File: src/rtl/decrypt_pkg.sv
// Shared constants, FSM state type and rotate helper for the XOR decryptor.
package decrypt_pkg;

   localparam int DATA_W_DFLT = 16;

   typedef enum logic [0:0] {NO_KEY = 1'b0, RUN = 1'b1} state_t;

   // Width-generic left rotate on the low `width` bits; bits above width are zero.
   function automatic logic [63:0] rotl(input logic [63:0] value, input int amount, input int width);
      logic [63:0] r;
      int          src;
      r = '0;
      for (int i = 0; i < 64; i++) begin
         if (i < width) begin
            src  = (i + width - (amount % width)) % width;
            r[i] = value[6'(src)];
         end
      end
      return r;
   endfunction

endpackage

File: src/rtl/keystream_gen.sv
// Rolling keystream: holds the base key and the current rotated key.
module keystream_gen
   import decrypt_pkg::*;
#(
   parameter int DATA_W = DATA_W_DFLT,
   parameter int ROT    = 1
) (
   input  logic              clk,
   input  logic              rst,
   input  logic              load,
   input  logic              advance,
   input  logic              restart,
   input  logic [DATA_W-1:0] key,
   output logic [DATA_W-1:0] cur_key
);

   logic [DATA_W-1:0] base_reg;
   logic [DATA_W-1:0] cur_reg;
   logic [63:0]       rot_full;
   logic [DATA_W-1:0] rot_next;
   logic              unused_rot;

   assign rot_full   = rotl(64'(cur_reg), ROT, DATA_W);
   assign rot_next   = rot_full[DATA_W-1:0];
   assign unused_rot = ^rot_full;
   assign cur_key    = cur_reg;

   always_ff @(posedge clk) begin
      if (rst) begin
         base_reg <= '0;
         cur_reg  <= '0;
      end else if (load) begin
         base_reg <= key;
         cur_reg  <= key;
      end else if (restart) begin
         cur_reg <= base_reg;
      end else if (advance) begin
         cur_reg <= rot_next;
      end
   end

endmodule

File: src/rtl/xor_decryptor.sv
// XOR stream decryptor with valid/ready on both sides and one registered output stage.
// Optional per-message plaintext checksum is enabled by defining DECRYPT_CHECKSUM_EN.
module xor_decryptor
   import decrypt_pkg::*;
#(
   parameter int DATA_W = DATA_W_DFLT,
   parameter int ROT    = 1
) (
   input  logic              clk,
   input  logic              rst,
   input  logic [DATA_W-1:0] key_in,
   input  logic              key_load,
   output logic              key_loaded,
   input  logic [DATA_W-1:0] ct_data,
   input  logic              ct_last,
   input  logic              ct_valid,
   output logic              ct_ready,
   output logic [DATA_W-1:0] pt_data,
   output logic              pt_last,
   output logic              pt_valid,
   input  logic              pt_ready,
   output logic [15:0]       word_cnt
`ifdef DECRYPT_CHECKSUM_EN
   ,
   input  logic [DATA_W-1:0] chk_expected,
   output logic              chk_ok,
   output logic              chk_valid
`endif
);

   state_t            state_reg;
   logic [DATA_W-1:0] pt_data_reg;
   logic              pt_last_reg;
   logic              pt_valid_reg;
   logic [15:0]       cnt_reg;
   logic [DATA_W-1:0] cur_key;
   logic              accept;

   assign key_loaded = (state_reg == RUN);
   // key_load always wins over a ciphertext handshake in the same cycle.
   assign ct_ready   = key_loaded & ~key_load & (~pt_valid_reg | pt_ready);
   assign accept     = ct_valid & ct_ready;

   assign pt_data  = pt_data_reg;
   assign pt_last  = pt_last_reg;
   assign pt_valid = pt_valid_reg;
   assign word_cnt = cnt_reg;

   keystream_gen #(
      .DATA_W (DATA_W),
      .ROT    (ROT)
   ) u_keystream (
      .clk     (clk),
      .rst     (rst),
      .load    (key_load),
      .advance (accept & ~ct_last),
      .restart (accept & ct_last),
      .key     (key_in),
      .cur_key (cur_key)
   );

   always_ff @(posedge clk) begin
      if (rst) begin
         state_reg    <= NO_KEY;
         pt_data_reg  <= '0;
         pt_last_reg  <= 1'b0;
         pt_valid_reg <= 1'b0;
         cnt_reg      <= '0;
      end else begin
         if (key_load) begin
            state_reg <= RUN;
            cnt_reg   <= '0;
         end else if (accept) begin
            cnt_reg <= ct_last ? 16'd0 : cnt_reg + 16'd1;
         end
         if (accept) begin
            pt_data_reg  <= ct_data ^ cur_key;
            pt_last_reg  <= ct_last;
            pt_valid_reg <= 1'b1;
         end else if (pt_ready) begin
            pt_valid_reg <= 1'b0;
         end
      end
   end

`ifdef DECRYPT_CHECKSUM_EN
   logic [DATA_W-1:0] acc_reg;
   logic              chk_ok_reg;
   logic              chk_valid_reg;
   logic              pt_fire;

   assign pt_fire   = pt_valid_reg & pt_ready;
   assign chk_ok    = chk_ok_reg;
   assign chk_valid = chk_valid_reg;

   always_ff @(posedge clk) begin
      if (rst) begin
         acc_reg       <= '0;
         chk_ok_reg    <= 1'b0;
         chk_valid_reg <= 1'b0;
      end else begin
         chk_valid_reg <= 1'b0;
         if (pt_fire && pt_last_reg) begin
            chk_valid_reg <= 1'b1;
            chk_ok_reg    <= ((acc_reg ^ pt_data_reg) == chk_expected);
            acc_reg       <= '0;
         end else if (pt_fire) begin
            acc_reg <= acc_reg ^ pt_data_reg;
         end
         if (key_load) begin
            acc_reg <= '0;
         end
      end
   end
`endif

endmodule

File: config.mk
export PLATFORM = ihp-sg13g2
export DESIGN_NAME = xor_decryptor
export DESIGN_NICKNAME = d
export VERILOG_FILES = /design/src/rtl/decrypt_pkg.sv /design/src/rtl/keystream_gen.sv /design/src/rtl/xor_decryptor.sv
export SDC_FILE = /design/constraint.sdc
export NUM_CORES = 1
export LEC_CHECK = 0
export ABC_AREA = 1
export BUFFER_PORTS_ARGS = -buffer_cell sg13g2_buf_2
export CORE_MARGIN = 35
export CORE_UTILIZATION = 49
export DETAILED_ROUTE_END_ITERATION = 8
export PLACE_DENSITY = 0.78
export SLEW_MARGIN = 20
export SYNTH_ARGS = -nofsm -noshare
export SYNTH_HDL_FRONTEND = slang
export SYNTH_SLANG_ARGS = --single-unit
File: constraint.sdc
create_clock -name clk -period 1.2 [get_ports clk]
set_clock_uncertainty 0.1 [all_clocks]
set_input_delay 0.06 -clock clk [delete_from_list [all_inputs] [get_ports clk]]
set_output_delay 0.06 -clock clk [all_outputs]
set_load 0.03 [all_outputs]
# Yosys cells after proc, flatten, opt, wreduce, memory -nomap -nowiden

Index checks and enable logic that the tools add are counted.

Flip-flop bits (word level): 67
Output and inout bits: 36

$add $sub $neg: 1
Multiplexer cells: 6
Bitwise logic cells: 10
Reductions and logical operators: 3

Operators with widths:

| cell                  | number |
|---|---|
| $mux 16               | 4 |
| $add 16x1->16 const B | 1 |
| $xor 16x16->16        | 1 |
| $and 1x1->1           | 5 |
| $not 1->1             | 3 |
| $reduce_bool 3->1     | 1 |
| $mux 1                | 2 |
| $reduce_bool 2->1     | 1 |
| $reduce_or 2->1       | 1 |
| $or 1x1->1            | 1 |

# Depth between registers and ports, before layout

Depth after elaboration: 8
Depth in mapped cells: 10
Gate-level depth less buffers: 10

# Modules after synthesis

A second synthesis with hierarchy kept.

Cells, all modules: 432
Area total of the unflattened synthesis: 6,370.1 um^2

Modules (own cells, without submodules):

| module        | instances | cells an instance | area each (um^2) |
|---|---|---|---|
| xor_decryptor | 1         | 203               | 3,200.4 |
| keystream_gen | 1         | 229               | 3,169.8 |

# Worst setup path before layout

OpenSTA, ideal clock, no wires.

Path kind: register -> register
From: register pt_valid_reg, in the netlist pt_valid
To: register cnt_reg[14], in the netlist word_cnt[14]
Setup time: 0.127 ns
Data arrival time: 1.351 ns
Data required time: 0.973 ns
Slack: -0.378 ns
Cell stages (with the launch flop): 8
Buffers on the path: 1
Period minus slack after synthesis: 1.578 ns
Cells stage by stage: dfrbpq_1 nor2b_1 nor3_1 nand2_2 nor2_2 buf_2 nand3_1 a21oi_1

Word-level cells in the longest chain between the ends: 4

Ends and longest elaborated chain:

| element                | line                | source |
|---|---|---|
| from (decl)            | xor_decryptor.sv:34 | `logic pt_valid_reg;` |
| from (signal assigned) | xor_decryptor.sv:67 | `pt_valid_reg <= 1'b0;` |
| from (signal assigned) | xor_decryptor.sv:79 | `pt_valid_reg <= 1'b1;` |
| from (signal assigned) | xor_decryptor.sv:81 | `pt_valid_reg <= 1'b0;` |
| $not 1->1              | xor_decryptor.sv:41 | `assign ct_ready = key_loaded & ~key_load & (~pt_valid_reg \| pt_ready);` |
| $or 1x1->1             | xor_decryptor.sv:41 |  |
| $and 1x1->1            | xor_decryptor.sv:41 |  |
| via ct_ready           | xor_decryptor.sv:17 | `output logic ct_ready,` |
| $and 1x1->1            | xor_decryptor.sv:42 | `assign accept = ct_valid & ct_ready;` |
| to (signal assigned)   | xor_decryptor.sv:74 | `cnt_reg <= ct_last ? 16'd0 : cnt_reg + 16'd1;` |
| to (decl)              | xor_decryptor.sv:35 | `logic [15:0] cnt_reg;` |

The timed path passes the listed nets, and every way through them passes these cells.
A chain may end at the register's enable or synchronous reset.

# Worst setup path in the final report

From: register cnt_reg[5], in the netlist word_cnt[5]
To: register cnt_reg[14], in the netlist word_cnt[14]

Word-level cells in the longest chain between the ends: 2

Ends and longest elaborated chain:

| element       | line |
|---|---|
| $add 16x1->16 | xor_decryptor.sv:74 |
| $mux 16       | xor_decryptor.sv:74 |

Every way passes these cells.

==> metrics.yaml <==
clock_network:
  path_clk_slew_ps: 30
  clk_latency_ps: 340
  htree_levels: 4
  cts_buffers: 17
  clockBufferDepth: 2
  cts.sinks: 67
  root_buffer: "buf_4"
  cts_tree: "done"
global_routing:
  grt_pass1_vias: 3184
  antenna_found_initial: 0
  grt_usage_pct: 6.20
  grt-ovfl-total: 0
  grt_pass1_wl_um: 21800
  grt_max_degree: 17
sta:
  finalSetupViolCount: 22
  fin_setup_tns_ps: -753
  finalHoldViolations: 0
  fmax_mhz: 760
  grt_setup_unrepaired: "yes"
  slew_viol_final: 0
  tightest_slew_ps: 194
  fin_crit_sh_pct: 110
  slew_headroom_pct: 92.3
  period_minus_slack_ps: 1320
  fin_ws_ps: -116
  drv_fanout: 1
job:
  drv_cap: 0
die:
  tap_cells: 0
  start_util_pct: 51.8
  rows: 27
  core_um2: 10900
  die_h_um: 177
  ios: 74
  dieArea_um2: 31500
  die-width_um: 177
worst_setup_path:
  worstPathArrival_ps: 1430
  r2r_cells: 10
  cp_max_fo: 3
  rr_startpoint: "word_cnt[5]$_SDFFE_PP0P_"
  critPathLaunchType: "flip-flop"
  cp.required_ps: 1310
  end_kind: "flip-flop"
  worstSetupStartpoint: "word_cnt[5]$_SDFFE_PP0P_"
  critical_path_class: "flip-flop to flip-flop"
logic_synthesis:
  ys_dominant_reg_cell: "dfrbpq_1"
  synth_cell_types: 24
  synthTopCellsByArea: "dfrbpq_1 58%, a21oi_1 7.5%, a22oi_1 5.4%"
  yosysTopAreaCell: "dfrbpq_1"
  synthesis.area_um2: 5650
  synth.cells.most_frequent: "67 x dfrbpq_1, 47 x a21oi_1, 35 x nand2_1"
  syn_inst: 329
  ys_seq_area_share_pct: 58.1
  ys_ff_latch: 67
  yosys.cell_count.top_type: "dfrbpq_1"
  syn_avg_cell_area_um2: 17.2
  synth_warnings: 1
  synth_top_area_share_pct: 58.1
drt:
  drt-metal2-wl_um: 8560
  wl_per_cell_um: 25.6
  drt_first_pass_iters: 4
  drt_iter0_markers: 292
  drc: 0
  route.vias.total: 3226
  maxUsedRoutingLayer: "Metal4"
  metal4_length_um: 882
  ant_nets: 0
  vias_per_cell: 5.41
  wl_metal3_um: 5830
  postRouteWirelength_um: 15300
power_and_ir_drop:
  fin_total_pwr_mw: 5.35
  pwr_density_cell_nw_per_um2: 613
  peakVddDrop_mv: 22.1
  p_leak_nw: 217
run_status:
  violations: "max-fanout violations, negative setup slack"
  status: "finished with violations"
placed_design:
  hpwl_um: 10500
  place_congestion: 0.517
  placed_area_um2: 7160
  post-place-ws_ps: -65.5
  port_buffers: 73
layout:
  area_growth_pct: 54.4
  post-route-cell-area_um2: 8730
  final_nets: 621
  final_layout_size_suffix_gt1_share_pct: 26.2
  antennaDiodeCount: 0
worst_hold_path:
  hp-class: "input port to flip-flop"
  worstHoldStart: "rst"
  min_path_cells: 3
## layer usage
layer   vias up  global-route usage [%]
Metal4        0                  0.0842
Metal1     1649                       -
Metal5        -                       0
Metal3      146                    9.06
Metal2     1431                    16.5
## critical path, stage by stage, from the launching register on
cell      delay [ps]
dfrbpq_2         190
nand2_2           60
nor2_2            70
nand3_1          150
nor3_2           110
nand3_1          130
nor2b_2           90
buf_1            100
nand3_1           80
nand3_1           60
a21oi_1           60
## timing repair
action / 4_1_cts / 5_1_grt
pin swaps: 4 / 17
hold endpoints to repair: 59 / 1
setup endpoints to repair: 17 / 43
hold buffers: 43 / 1
setup buffers: 15 / 10
resized for setup: 5 / 39
## cells by family after synthesis
logic type             after synthesis  synth area share [%]
XOR/XNOR                            17                  4.37
AND/OR/NAND/NOR                    102                  15.3
other                                1                 0.128
AO/OA/AOI/OAI                      104                  17.8
flip-flops                          67                  58.1
buffers and inverters               38                  4.40
## final cells by class
cell class | instances | area [um^2]
multi-input combinational | 223 | 2200
inverter | 21 | 123
clock inverter | 13 | 70.8
clock buffer | 19 | 406
tie | 67 | 486
fill | 403 | 2190
timing repair buffer | 186 | 2140
sequential | 67 | 3300
## worst paths after layout
kind	endpoint	slack [ps]
setup / recovery	word_cnt[14]$_SDFFE_PP0P_	-120
hold / removal	pt_valid$_SDFFE_PP0P_	180
setup reg to reg	word_cnt[14]$_SDFFE_PP0P_	-120
hold reg to reg	u_keystream.base_reg[3]$_SDFFE_PP0P_	210
## power by group
group          total, mW  internal, mW  switching, mW
sequential          3.17          3.13         0.0430
combinational      0.448         0.226          0.222
clock               1.73          1.06          0.677
## through the flow
stage	hold WS (ps)	utilization [%]	cells
after floorplan	65.5	-	395
after global placement	143	65.6	502
after detailed placement	153	65.6	502
after CTS	-51.9	77.5	592
after global routing	176	79.9	596
final	181	79.9	596
## placed cells by master, fill, tap and decap left out, types with 3 or more instances in the layout
cell type       n
dfrbpq_2        9
nand2_1        27
nor3_1          8
nand2b_1        3
o21ai_1        27
tiehi          67
nor3_2          3
a22oi_1        28
dfrbpq_1       58
a21oi_2         3
inv_1          31
buf_1          48
a21oi_1        44
nand2_2        11
nor2_1         12
buf_8          26
xnor2_1        17
nor2_2          9
and2_1          9
nand3_1        11
dlygate4sd3_1  44
nor2b_2         5
buf_2          84
No activity file was read; power rests on OpenSTA's default activity.
